**config.mk**
```make
export PLATFORM = ihp-sg13g2
export DESIGN_NAME = softmax_norm
export DESIGN_NICKNAME = d
export VERILOG_FILES = /design/src/rtl/softmax_norm.sv
export SDC_FILE = /design/constraint.sdc
export NUM_CORES = 1
export LEC_CHECK = 0
export ABC_CLOCK_PERIOD_IN_PS = 23400
export BUFFER_PORTS_ARGS = -buffer_cell sg13g2_buf_4
export CORE_ASPECT_RATIO = 2
export CORE_UTILIZATION = 30
export CTS_BUF_LIST = sg13g2_buf_4
export DETAILED_ROUTE_END_ITERATION = 12
export SLEW_MARGIN = 10
export SYNTH_ARGS = -nofsm -noshare
export SYNTH_HDL_FRONTEND = slang
export SYNTH_SLANG_ARGS = --single-unit
```
**constraint.sdc**
```tcl
create_clock -name clk -period 23.4 [get_ports clk]
set_clock_uncertainty 0.15 [all_clocks]
set_input_delay 7.02 -clock clk [delete_from_list [all_inputs] [get_ports clk]]
set_output_delay 7.02 -clock clk [all_outputs]
set_load 0.02 [all_outputs]
```
**src/rtl/softmax_norm.sv**
```systemverilog
// softmax_norm: buffers one vector of N exp values, then emits exp_i/sum as Q0.16 via a bit-serial restoring divider.
// Optional macro SOFTMAX_ROUND_EN: one extra quotient bit and round-half-up instead of truncation.
module softmax_norm #(
   parameter int unsigned N  = 16,
   parameter int unsigned W  = 32,
   parameter int unsigned QW = 16,
   parameter int unsigned CW = $clog2(N)
) (
   input  logic          clk,
   input  logic          reset,
   input  logic [W-1:0]  exp_in,
   input  logic          exp_valid,
   output logic          exp_ready,
   output logic [QW-1:0] prob,
   output logic [CW-1:0] prob_idx,
   output logic          prob_valid,
   input  logic          prob_ready,
   output logic          sum_zero,
   output logic          done
);

   localparam int unsigned SUMW = W + CW;
`ifdef SOFTMAX_ROUND_EN
   localparam int unsigned K = QW + 2;
`else
   localparam int unsigned K = QW + 1;
`endif
   localparam int unsigned SW = $clog2(K);

   typedef enum logic [1:0] {IDLE, COLLECT, DIVIDE, OUTPUT} state_t;

   state_t          state_q, state_d;
   logic [W-1:0]    mem_q [N];
   logic [CW-1:0]   cnt_q, cnt_d;
   logic [CW-1:0]   idx_q, idx_d;
   logic [SUMW-1:0] sum_q, sum_d;
   logic [SUMW-1:0] rem_q, rem_d;
   logic [K-1:0]    dbits_q, dbits_d;
   logic [K-1:0]    quo_q, quo_d;
   logic [SW-1:0]   step_q, step_d;
   logic            init_q, init_d;
   logic            exp_ready_q, exp_ready_d;
   logic [QW-1:0]   prob_q, prob_d;
   logic            prob_valid_q, prob_valid_d;
   logic            sum_zero_q, sum_zero_d;
   logic            done_q, done_d;

   logic            mem_we_c;
   logic            ge_c;
   logic [W-1:0]    cur_c;
   logic [SUMW:0]   rem_sh_c;
   logic [SUMW:0]   rem_sub_c;
   logic [K-1:0]    quo_nx_c;
   logic [QW:0]     q_fin_c;

   // One restoring step: shift in the next dividend bit, subtract the sum if it fits.
   assign cur_c     = mem_q[idx_q];
   assign rem_sh_c  = {rem_q, dbits_q[K-1]};
   assign ge_c      = (rem_sh_c >= {1'b0, sum_q});
   assign rem_sub_c = rem_sh_c - {1'b0, sum_q};
   assign quo_nx_c  = {quo_q[K-2:0], ge_c};

`ifdef SOFTMAX_ROUND_EN
   logic [K:0] q_inc_c;
   assign q_inc_c = {1'b0, quo_nx_c} + (K+1)'(1);
   assign q_fin_c = (QW+1)'(q_inc_c >> 1);
`else
   assign q_fin_c = quo_nx_c;
`endif

   always_comb begin
      state_d      = state_q;
      cnt_d        = cnt_q;
      idx_d        = idx_q;
      sum_d        = sum_q;
      rem_d        = rem_q;
      dbits_d      = dbits_q;
      quo_d        = quo_q;
      step_d       = step_q;
      init_d       = init_q;
      prob_d       = prob_q;
      prob_valid_d = prob_valid_q;
      sum_zero_d   = sum_zero_q;
      done_d       = 1'b0;
      mem_we_c     = 1'b0;

      case (state_q)
         IDLE: begin
            if (exp_valid && exp_ready_q) begin
               mem_we_c   = 1'b1;
               sum_d      = SUMW'(exp_in);
               cnt_d      = CW'(1);
               sum_zero_d = 1'b0;
               state_d    = COLLECT;
            end
         end
         COLLECT: begin
            if (exp_valid && exp_ready_q) begin
               mem_we_c = 1'b1;
               sum_d    = sum_q + SUMW'(exp_in);
               if (cnt_q == CW'(N-1)) begin
                  cnt_d   = '0;
                  idx_d   = '0;
                  init_d  = 1'b1;
                  state_d = DIVIDE;
               end else begin
                  cnt_d = cnt_q + CW'(1);
               end
            end
         end
         DIVIDE: begin
            if (init_q) begin
               // Quotient is at most 2^QW since each element is part of the sum,
               // so the top dividend bits collapse into an initial remainder of elem>>1.
               init_d = 1'b0;
               if (sum_q == '0) begin
                  prob_d       = '0;
                  prob_valid_d = 1'b1;
                  sum_zero_d   = 1'b1;
                  state_d      = OUTPUT;
               end else begin
                  rem_d          = SUMW'(cur_c >> 1);
                  dbits_d        = '0;
                  dbits_d[K-1]   = cur_c[0];
                  quo_d          = '0;
                  step_d         = '0;
               end
            end else begin
               rem_d   = ge_c ? SUMW'(rem_sub_c) : SUMW'(rem_sh_c);
               dbits_d = {dbits_q[K-2:0], 1'b0};
               quo_d   = quo_nx_c;
               step_d  = step_q + SW'(1);
               if (step_q == SW'(K-1)) begin
                  prob_d       = q_fin_c[QW] ? '1 : q_fin_c[QW-1:0];
                  prob_valid_d = 1'b1;
                  state_d      = OUTPUT;
               end
            end
         end
         OUTPUT: begin
            if (prob_valid_q && prob_ready) begin
               prob_valid_d = 1'b0;
               if (idx_q == CW'(N-1)) begin
                  idx_d   = '0;
                  done_d  = 1'b1;
                  state_d = IDLE;
               end else begin
                  idx_d   = idx_q + CW'(1);
                  init_d  = 1'b1;
                  state_d = DIVIDE;
               end
            end
         end
         default: state_d = IDLE;
      endcase

      exp_ready_d = (state_d == IDLE) || (state_d == COLLECT);
   end

   always_ff @(posedge clk or posedge reset) begin
      if (reset) begin
         state_q      <= IDLE;
         cnt_q        <= '0;
         idx_q        <= '0;
         sum_q        <= '0;
         rem_q        <= '0;
         dbits_q      <= '0;
         quo_q        <= '0;
         step_q       <= '0;
         init_q       <= 1'b0;
         exp_ready_q  <= 1'b1;
         prob_q       <= '0;
         prob_valid_q <= 1'b0;
         sum_zero_q   <= 1'b0;
         done_q       <= 1'b0;
      end else begin
         state_q      <= state_d;
         cnt_q        <= cnt_d;
         idx_q        <= idx_d;
         sum_q        <= sum_d;
         rem_q        <= rem_d;
         dbits_q      <= dbits_d;
         quo_q        <= quo_d;
         step_q       <= step_d;
         init_q       <= init_d;
         exp_ready_q  <= exp_ready_d;
         prob_q       <= prob_d;
         prob_valid_q <= prob_valid_d;
         sum_zero_q   <= sum_zero_d;
         done_q       <= done_d;
      end
   end

   // Vector buffer; cnt is zero in IDLE so the first element lands in entry 0.
   always_ff @(posedge clk or posedge reset) begin
      if (reset) begin
         for (int i = 0; i < N; i++) mem_q[i] <= '0;
      end else if (mem_we_c) begin
         mem_q[cnt_q] <= exp_in;
      end
   end

   assign exp_ready  = exp_ready_q;
   assign prob       = prob_q;
   assign prob_idx   = idx_q;
   assign prob_valid = prob_valid_q;
   assign sum_zero   = sum_zero_q;
   assign done       = done_q;

endmodule

```
==> results of run 1 <==
[cells by family after synthesis]
group	count (synthesis)	share of synthesized area, %
flops	637	51.62
buf+inv	426	5.148
compound gates	389	6.505
mux	722	26.95
simple gates	558	7.846
xor+xnor	80	1.921
[registers in the layout (all words and copies together) (netlist names)]
signal	flops
cnt_q	4
dbits_q	1
done	1
exp_ready	1
init_q	1
mem_q	512
prob	16
prob_idx	4
prob_valid	1
quo_q	16
rem_q	36
state_q	2
step_q	5
sum_q	36
sum_zero	1
[report_power, final]
group	total (mW)	switching (mW)	internal, mW
Clock	0.455	0.262	0.185
Sequential	2.31	0.200	2.11
Combinational	1.43	0.652	0.774
Total	4.19	1.11	3.07
[layer usage]
metal   share of wire (%)  track usage (%)  wire length [um]  vias up
Metal1                  -                -                 -    11220
Metal2                 58            18.83             73130    11170
Metal4                6.7           0.8796              8534        4
Metal3                 35            8.609             44940      675
Metal5              0.020                0                25        -
[worst register-to-register path: cells and delay by family (launching register included)]
family	cells	stage delay, ps
buffers and inverters	4	820
AO/OA/AOI/OAI	7	1510
flip-flops	1	360
AND/OR/NAND/NOR	4	1000
multiplexers	1	120
XOR/XNOR	1	140
[through the flow]
step	area [um2]	power, mW	utilization [%]
6_report	63590	4.189	31.80
5_1_grt	63590	4.370	31.80
3_5_place_dp	61680	3.746	30.84
3_3_place_gp	61680	3.727	30.84
2_1_floorplan	60450	3.482	-
4_1_cts	63590	4.181	31.80
[cells in the final DEF (no fill, tap or decap), types with 45 or more instances in the layout]
cell type | synthesis | final
inv_1 | 86 | 115
mux2_1 | 562 | 562
nand2_1 | 130 | 130
mux4_1 | 160 | 160
a21oi_1 | 102 | 102
o21ai_1 | 182 | 182
buf_4 | 7 | 172
dfrbpq_1 | 637 | 637
nor3_1 | 45 | 45
buf_1 | 311 | 415
nor2_1 | 172 | 172
xnor2_1 | 62 | 62
[worst paths after layout]
path	from	to	cells past startpoint
min reg2reg	prob[15]	prob[15]	2
max reg2reg	sum_q[9]	rem_q[13]	17
max in group clk	exp_in[3]	sum_q[35]	17
min	prob[15]	prob[15]	2
max	reset	mem_q[9]	15
min in group asynchronous	reset	mem_q[154]	2
[final cells by class]
class                           instances  area (um2)  share of cell area (%)
Clock buffer                          113        1640                   2.579
Clock inverter                         43       266.7                  0.4194
Inverter                               87       475.4                  0.7476
Sequential cell                       637       31210                   49.08
Timing Repair Buffer                  474        3868                   6.083
Multi-Input combinational cell       1749       26130                   41.09
==> results.yml, run 1 <==
outcome:
  outcome: "finished with violations"
  violations: "max-fanout violations"
global_route:
  grt_pass1_vias: 22890
  grt_max_degree: 17
  grt_pass1_wl_mm: 184.7
  grt_overflow: 0
  antenna_found_initial: 1
  track_usage_pct: 6.845
worst_setup_path:
  worst_path_most_repeated_cell: "buf_1"
  cp.arrival_ps: 9900
  worstPathRequired_ps: 23620
  crit_path_top_delay_cell: "buf_1"
  critPathMaxStageDelay_ps: 240
  crit_path_start_kind: "input port"
  crit_type: "in2async"
  crit_buf_inv: 15
  path_cells: "buf_4 -> inv_1 -> buf_1 -> buf_1 -> buf_1 -> buf_1 -> buf_1 -> buf_1 -> buf_1 -> buf_1 -> buf_1 -> buf_1 -> buf_1 -> buf_1 -> buf_1"
  path_max_fanout: 8
  crit_family: "buffers and inverters"
  regToRegSetupSlack_ps: 19200
  cp-end-kind: "asynchronous set/reset pin"
synthesis:
  yosys-top-cells-area: "dfrbpq_1, mux2_1, mux4_1"
  synth.top_cell.area_share_pct: 51.62
  yosysSeqAreaShare_pct: 51.62
  synth_common_cells: "dfrbpq_1, mux2_1, buf_1"
  synth_area_leader_cell: "dfrbpq_1"
  syn-cell-area_mm2: 0.06045
  synthCells: 2812
  synth.most_common_cell: "dfrbpq_1"
  synth_cell_types: 37
  syn_area_per_cell_um2: 21.50
  ys_warn_count: 1
  synth_flop_cell: "dfrbpq_1"
  synth_nets: 2848
  ys_seq_elements: 637
floorplan:
  die_width_um: 352.4
  n_tap_cell: 0
  design.die.area_mm2: 0.2360
  core_area_mm2: 0.2000
  row_count: 167
  initial_core_util_pct: 30.23
  io_pins: 60
  die-height_um: 669.8
clock_tree:
  htree_levels: 4
  cts_setup_buffers: 0
  cts_resized: 0
  cts_tree: "built"
  cts_root_buf: "buf_4"
  clock-sinks: 637
  path_clk_slew_ps: 50
  numCtsBuffers: 104
  insertion_delay_ps: 560
  cts_buffer_depth: 3
  holdBufCountCts: 0
sta:
  finalCritPeriodShare_pct: 41.34
  setup_violations: 0
  timing.fmax_mhz: 103.4
  tightest_slew_ps: 1104
  hold_ws_ps: 137.3
  drv_fanout: 1
  tns_ps: 0
  fin_ws_ps: 13730
  rsz0062_at_grt: "no"
  hold_viol: 0
  layout_min_cycle_time_ps: 9673
  slew_headroom_pct: 55.97
  slew_violations: 0
power_and_ir_drop:
  max-vdd-ir-drop_mv: 1.091
  powerDensity_mw_per_mm2: 65.88
  leakage_nw: 8873
run:
  drv_cap: 0
cells_and_area:
  syn_to_final_growth_pct: 5.193
  stdcell_count: 3103
  diodes: 0
  num-nets-final: 3089
  fillers: 12590
  drive_above_1_share_pct: 6.445
place:
  gp_congestion: 0.4711
  dp.cells: 2947
  io_buffer_count: 59
  dp_hpwl_mm: 96.71
  dp_slack_ps: 13150
routing:
  drc: 0
  vias_per_cell: 7.433
  vias: 23070
  detail-route-antenna-nets: 0
  drt_iter0_drc: 1760
  wirelength_mm: 126.6
  dr.pass1.iters: 5
  wl_per_cell_um: 40.81
worst_hold_path:
  hold_class: "reg2reg"
Note: power is estimated with default switching activity, not from simulation.
==> run 2: changes to the inputs <==
--- a/config.mk
+++ b/config.mk
@@ -5,7 +5,7 @@
 export SDC_FILE = /design/constraint.sdc
 export NUM_CORES = 1
 export LEC_CHECK = 0
-export ABC_CLOCK_PERIOD_IN_PS = 23400
+export ABC_CLOCK_PERIOD_IN_PS = 9430
 export BUFFER_PORTS_ARGS = -buffer_cell sg13g2_buf_4
 export CORE_ASPECT_RATIO = 2
 export CORE_UTILIZATION = 30
==> constraint.sdc (replaced) <==
create_clock -name clk -period 9.43 [get_ports clk]
set_clock_uncertainty 0.15 [all_clocks]
set_input_delay 2.829 -clock clk [delete_from_list [all_inputs] [get_ports clk]]
set_output_delay 2.829 -clock clk [all_outputs]
set_load 0.02 [all_outputs]
==> run 2 against run 1 <==
Net effect:
- the flow still finishes with violations (max-fanout violations)
- final area about the same
- die area unchanged
- via count about the same
- largest cell class unchanged
==> results.yml, run 2 (same netlist as run 1, synthesis figures left out) <==
outcome:
  outcome: "finished with violations"
  violations: "max-fanout violations"
cells_and_area:
  regMostFlops: "mem_q"
  fillers: 12640
  final_common_cell: "dfrbpq_1"
  largest_reg_flops: 512
  syn_to_final_growth_pct: 5.232
  num-nets-final: 3088
  drive_above_1_share_pct: 6.504
  diodes: 0
  final_cell_mix: "dfrbpq_1, mux2_1, buf_1"
  reg_top3: "mem_q: 512 flops, rem_q: 36 flops, sum_q: 36 flops"
global_route:
  grt_overflow: 0
  grt_max_degree: 17
  grt_pass1_wl_mm: 188.1
  antenna_found_initial: 0
  track_usage_pct: 6.962
  grt_pass1_vias: 23180
routing:
  dr_wl_metal4_mm: 8.215
  wl_metal3_mm: 46.03
  wirelength_mm: 128.5
  vias_per_cell: 7.420
  wl_per_cell_um: 41.38
  drc: 0
  metal2_length_mm: 74.23
  drt_iter0_drc: 1605
  dr.pass1.iters: 5
  detail-route-antenna-nets: 0
  vias: 23050
clock_tree:
  holdBufCountCts: 0
  cts_tree: "built"
  clock-sinks: 637
  insertion_delay_ps: 530
  cts_setup_buffers: 0
  htree_levels: 4
  numCtsBuffers: 105
  cts_resized: 0
  cts_root_buf: "buf_4"
  path_clk_slew_ps: 50
  cts_buffer_depth: 3
worst_setup_path:
  path_cells: "buf_4 -> a22oi_1 -> o21ai_1 -> nand3_1 -> a21o_1 -> a22oi_1 -> o21ai_1 -> a221oi_1 -> or3_1 -> a21oi_2 -> a21oi_2 -> nor3_2 -> o21ai_1 -> a221oi_1 -> nor3_1 -> mux2_1"
  worst_path_most_repeated_cell: "o21ai_1"
  crit_family: "compound AO/OA/AOI/OAI gates"
  reg2reg_depth: 17
  cp-end-kind: "flop"
  path_max_fanout: 7
  crit_type: "in2reg"
  crit_path_start_kind: "input port"
  worstPathRequired_ps: 9690
  cp.depth: 16
  crit_buf_inv: 1
  cp.arrival_ps: 5620
  critPathMaxStageDelay_ps: 330
  crit_path_top_delay_cell: "a221oi_1"
place:
  dp_hpwl_mm: 97.68
  gp_congestion: 0.4519
  io_buffer_count: 59
sta:
  setup_violations: 0
  hold_viol: 0
  timing.fmax_mhz: 186.7
  finalCritPeriodShare_pct: 56.79
  drv_fanout: 1
  tightest_slew_ps: 1122
  tns_ps: 0
  rsz0062_at_grt: "no"
  slew_headroom_pct: 55.26
  slew_violations: 0
  hold_ws_ps: 138.3
  layout_min_cycle_time_ps: 5355
worst_hold_path:
  min_delay_path_depth: 2
  hold_class: "reg2reg"
power_and_ir_drop:
  powerDensity_mw_per_mm2: 163.1
  leakage_nw: 8867
  max-vdd-ir-drop_mv: 3.319
  p_total_mw: 10.38
floorplan:
  n_tap_cell: 0
  design.die.area_mm2: 0.2360
  initial_core_util_pct: 30.23
  die-height_um: 669.8
  die_width_um: 352.4
  core_area_mm2: 0.2000
  io_pins: 60
  row_count: 167
run:
  drv_cap: 0
run 2: cell types whose count changed in the layout (fill, tap and decap cells not counted):
cell / change
inv_1: +3
buf_1: -2
inv_4: +2
run 2: path summary, 6_finish.rpt:
check                                from         end  slack [ps]
worst max-delay path            exp_in[0]   sum_q[35]        4070
worst min-delay path             prob[13]    prob[13]         140
worst max register to register   sum_q[9]    rem_q[5]        5110
worst min register to register   prob[13]    prob[13]         140
max in group asynchronous           reset    mem_q[6]        4800
min in group asynchronous           reset  mem_q[506]        2430
run 2: layout make-up:
class                           instances  area, um2  share of cell area, %
Clock inverter                         48      303.0                 0.4763
Timing Repair Buffer                  472       3854                  6.058
Inverter                               87      477.2                 0.7502
Sequential cell                       637      31210                  49.06
Clock buffer                          113       1640                  2.579
Multi-Input combinational cell       1749      26130                  41.08
run 2: worst reg2reg max path, delay by kind of cell, from the launching register on:
kind / cells / stage delay [ps]
buffers and inverters: 4 / 1010
flip-flops: 1 / 400
AND/OR/NAND/NOR: 4 / 920
AO/OA/AOI/OAI: 7 / 1460
XOR/XNOR: 1 / 140
multiplexers: 1 / 120
run 2: layer usage:
| metal | share of wire, % | global-route usage [%] |
|---|---|---|
| Metal5 | 0.028 | 0 |
| Metal4 | 6.4 | 0.9040 |
| Metal3 | 36 | 8.823 |
| Metal2 | 58 | 19.06 |
run 2: metrics by stage:
step	worst slack (ps)	area [um2]	std cells	utilization, %
2_1_floorplan	875.5	60450	2812	-
3_3_place_gp	3636	61670	2945	30.84
3_5_place_dp	3577	61670	2945	30.84
4_1_cts	4193	63610	3106	31.81
5_1_grt	4044	63610	3106	31.81
6_report	4075	63610	3106	31.81
run 2: power breakdown:
part | internal (mW) | total [mW] | switching (mW)
clock network | 0.462 | 1.12 | 0.652
logic | 1.92 | 3.52 | 1.60
registers | 5.23 | 5.73 | 0.501
==> run 3: changes to the inputs <==
--- a/config.mk
+++ b/config.mk
@@ -5,7 +5,8 @@
 export SDC_FILE = /design/constraint.sdc
 export NUM_CORES = 1
 export LEC_CHECK = 0
-export ABC_CLOCK_PERIOD_IN_PS = 9430
+export ABC_AREA = 1
+export ABC_CLOCK_PERIOD_IN_PS = 5160
 export BUFFER_PORTS_ARGS = -buffer_cell sg13g2_buf_4
 export CORE_ASPECT_RATIO = 2
 export CORE_UTILIZATION = 30
==> constraint.sdc (replaced) <==
create_clock -name clk -period 5.16 [get_ports clk]
set_clock_uncertainty 0.15 [all_clocks]
set_input_delay 1.548 -clock clk [delete_from_list [all_inputs] [get_ports clk]]
set_output_delay 1.548 -clock clk [all_outputs]
set_load 0.02 [all_outputs]
==> run 3 against run 2 <==
Net effect:
- the flow still finishes with violations (max-fanout violations)
- flip-flop and latch count unchanged
- die area decreased by 0.54%
- global-route usage increased by 0.95 points
- cell count increased by 45%
- non-clock buffer count increased by 116
- final area increased by 0.70%
- combinational power increased by 66%
- first-iteration DRC count increased by 48%
- power increased by 62%
- hold slack improved by 3.3 ps
- sequential share of layout area decreased by 0.34 points
- critical path depth increased by 14
- critical endpoint unchanged
==> results.yml, run 3 <==
global_route:
  gr-max-usage-layer: "Metal2"
  antenna_found_initial: 2
  track_usage_pct: 7.907
  grt_pass1_vias: 28550
  grt_max_degree: 17
  grt_use_metal2_pct: 22.37
  use_metal4_pct: 0.7056
  grt_pass1_wl_mm: 215.9
  grt_use_metal3_pct: 9.704
  grt_overflow: 0
routing:
  vias_per_cell: 6.780
  wirelength_mm: 145.3
  detail-route-antenna-nets: 0
  vias: 30510
  drt_iter0_drc: 2375
  dr.pass1.iters: 5
  wl_per_cell_um: 32.30
  drc: 0
cells_and_area:
  final_area_mm2: 0.06406
  drive_above_1_share_pct: 6.533
  stdcell_count: 4500
  syn_to_final_growth_pct: 6.588
  regMostFlops: "mem_q"
  final_cell_mix: "nand2_1, o21ai_1, dfrbpq_1"
  final_common_cell: "nand2_1"
  largest_reg_flops: 512
  reg_top3: "mem_q: 512 flops, rem_q: 36 flops, sum_q: 36 flops"
  num-nets-final: 4478
  diodes: 0
outcome:
  violations: "max-fanout violations"
  outcome: "finished with violations"
sta:
  tns_ps: 0
  slew_violations: 0
  finalCritPeriodShare_pct: 73.93
  setup_violations: 0
  rsz0062_at_grt: "no"
  drv_fanout: 1
  tightest_slew_ps: 770.6
  timing.fmax_mhz: 262.2
  hold_viol: 0
  slew_headroom_pct: 69.27
  layout_min_cycle_time_ps: 3815
power_and_ir_drop:
  max-vdd-ir-drop_mv: 9.409
  leakage_nw: 8663
  power_frac_comb_pct: 34.8
  p_sw_share_pct: 32.82
  switching_power_mw: 5.515
  clock_power_share_pct: 12.4
  intPower_mw: 11.28
  powerDensity_mw_per_mm2: 262.3
  pwr-share-seq_pct: 52.8
worst_setup_path:
  path_max_fanout: 3
  cp-end-kind: "flop"
  crit_path_top_delay_cell: "o21ai_1"
  worst_path_most_repeated_cell: "nand2_2"
  worstPathRequired_ps: 5440
  cp.arrival_ps: 4100
  crit_path_start_kind: "input port"
  critPathMaxStageDelay_ps: 180
  crit_type: "in2reg"
synthesis:
  ys_warn_count: 1
  syn_area_per_cell_um2: 14.80
  synth.most_common_cell: "nand2_1"
  synth_cell_types: 34
  synth.top_cell.area_share_pct: 51.93
  yosys-mux-area-fraction_pct: 0.03019
  yosys.area_share.simple_pct: 25.57
  synth_common_cells: "nand2_1, o21ai_1, dfrbpq_1"
  synth_nets: 4097
  yosys-top-cells-area: "dfrbpq_1, nand2_1, o21ai_1"
  yosysSeqAreaShare_pct: 51.93
  synthCells: 4061
  ys_seq_elements: 637
  synth_comb_area_leader: "simple AND/OR/NAND/NOR gates"
  synth_xor_area_share_pct: 1.353
  synth_area_leader_cell: "dfrbpq_1"
  syn-cell-area_mm2: 0.06010
  synth_flop_cell: "dfrbpq_1"
  synth_compound_area_share_pct: 14.27
clock_tree:
  cts_tree: "built"
  insertion_delay_ps: 540
  path_clk_slew_ps: 50
  numCtsBuffers: 108
  cts_buffer_depth: 3
  clock-sinks: 637
  htree_levels: 4
  cts_root_buf: "buf_4"
  holdBufCountCts: 0
  cts_resized: 0
  cts_setup_buffers: 0
place:
  gp_congestion: 0.4808
  io_buffer_count: 59
  dp.cells: 4332
  postPlaceCellArea_mm2: 0.06208
  dp_hpwl_mm: 114.5
floorplan:
  initial_core_util_pct: 30.14
  io_pins: 60
  n_tap_cell: 0
  row_count: 167
  die_width_um: 351.5
  die-height_um: 668.0
  design.die.area_mm2: 0.2348
  core_area_mm2: 0.1994
run:
  drv_cap: 0
worst_hold_path:
  hold_class: "reg2reg"
-- run 3: cell count changes after synthesis, moves of 108 or more --
cell	delta
inv_1	+123
o21ai_1	+470
mux2_1	-561
mux4_1	-160
nand2b_1	+225
nand2_1	+769
nand3_1	+359
a21oi_1	+108
-- run 3: path summary, 6_finish.rpt --
check,end,slack [ps],cells after the start,startpoint
worst max-delay path,sum_q[35],1350,30,exp_in[0]
worst min-delay path,mem_q[475],140,2,mem_q[475]
worst max register to register,rem_q[13],1450,34,sum_q[1]
worst min register to register,mem_q[475],140,2,mem_q[475]
max in group asynchronous,mem_q[484],2550,7,reset
min in group asynchronous,mem_q[401],1110,2,reset
-- run 3: metal layers --
layer / vias to the layer above / part of all wire, % / wire length [um]
Metal1: 14710 / - / -
Metal2: 14610 / 57 / 82510
Metal5: - / 0.13 / 193
Metal4: 8 / 8.0 / 11640
Metal3: 1182 / 35 / 51000
-- run 3: logic make-up (layout without fill, tap and decap cells) --
kind of cell | Yosys count | count (layout)
mux | 1 | 1
simple gates | 1889 | 1889
compound gates | 928 | 928
xor+xnor | 56 | 56
buf+inv | 550 | 989
flops | 637 | 637
-- run 3: power groups by stage --
stage	Clock [mW]	Combinational [mW]	Sequential [mW]
after floorplan	0	4.31	8.82
after global placement	0	5.72	8.96
after detailed placement	0	5.78	8.97
after CTS	2.07	5.82	8.87
after global routing	2.26	6.52	8.95
final	2.08	5.85	8.87
-- run 3: metrics by stage --
step / hold slack, ps / util [%] / power [mW] / worst slack (ps)
floorplan: 115.7 / - / 13.13 / 534.7
global placement: 124.4 / 31.14 / 14.68 / 796.0
detailed placement: 128.6 / 31.14 / 14.76 / 797.3
CTS: 143.7 / 32.13 / 16.75 / 1391
global route: 153.9 / 32.13 / 17.73 / 1081
finish: 141.6 / 32.13 / 16.80 / 1345
-- run 3: layout make-up --
class                           instances  area (um2)
Multi-Input combinational cell       2874       24770
Inverter                              233        1354
Clock inverter                         55       337.5
Sequential cell                       637       31210
Timing Repair Buffer                  588        4745
Fill cell                           13300      135300
Clock buffer                          113        1640
-- run 3: worst max-delay path, delay by kind of cell --
family | cells | cell delay, ps
compound gates | 1 | 180
buf+inv | 1 | 80
simple gates | 28 | 2310
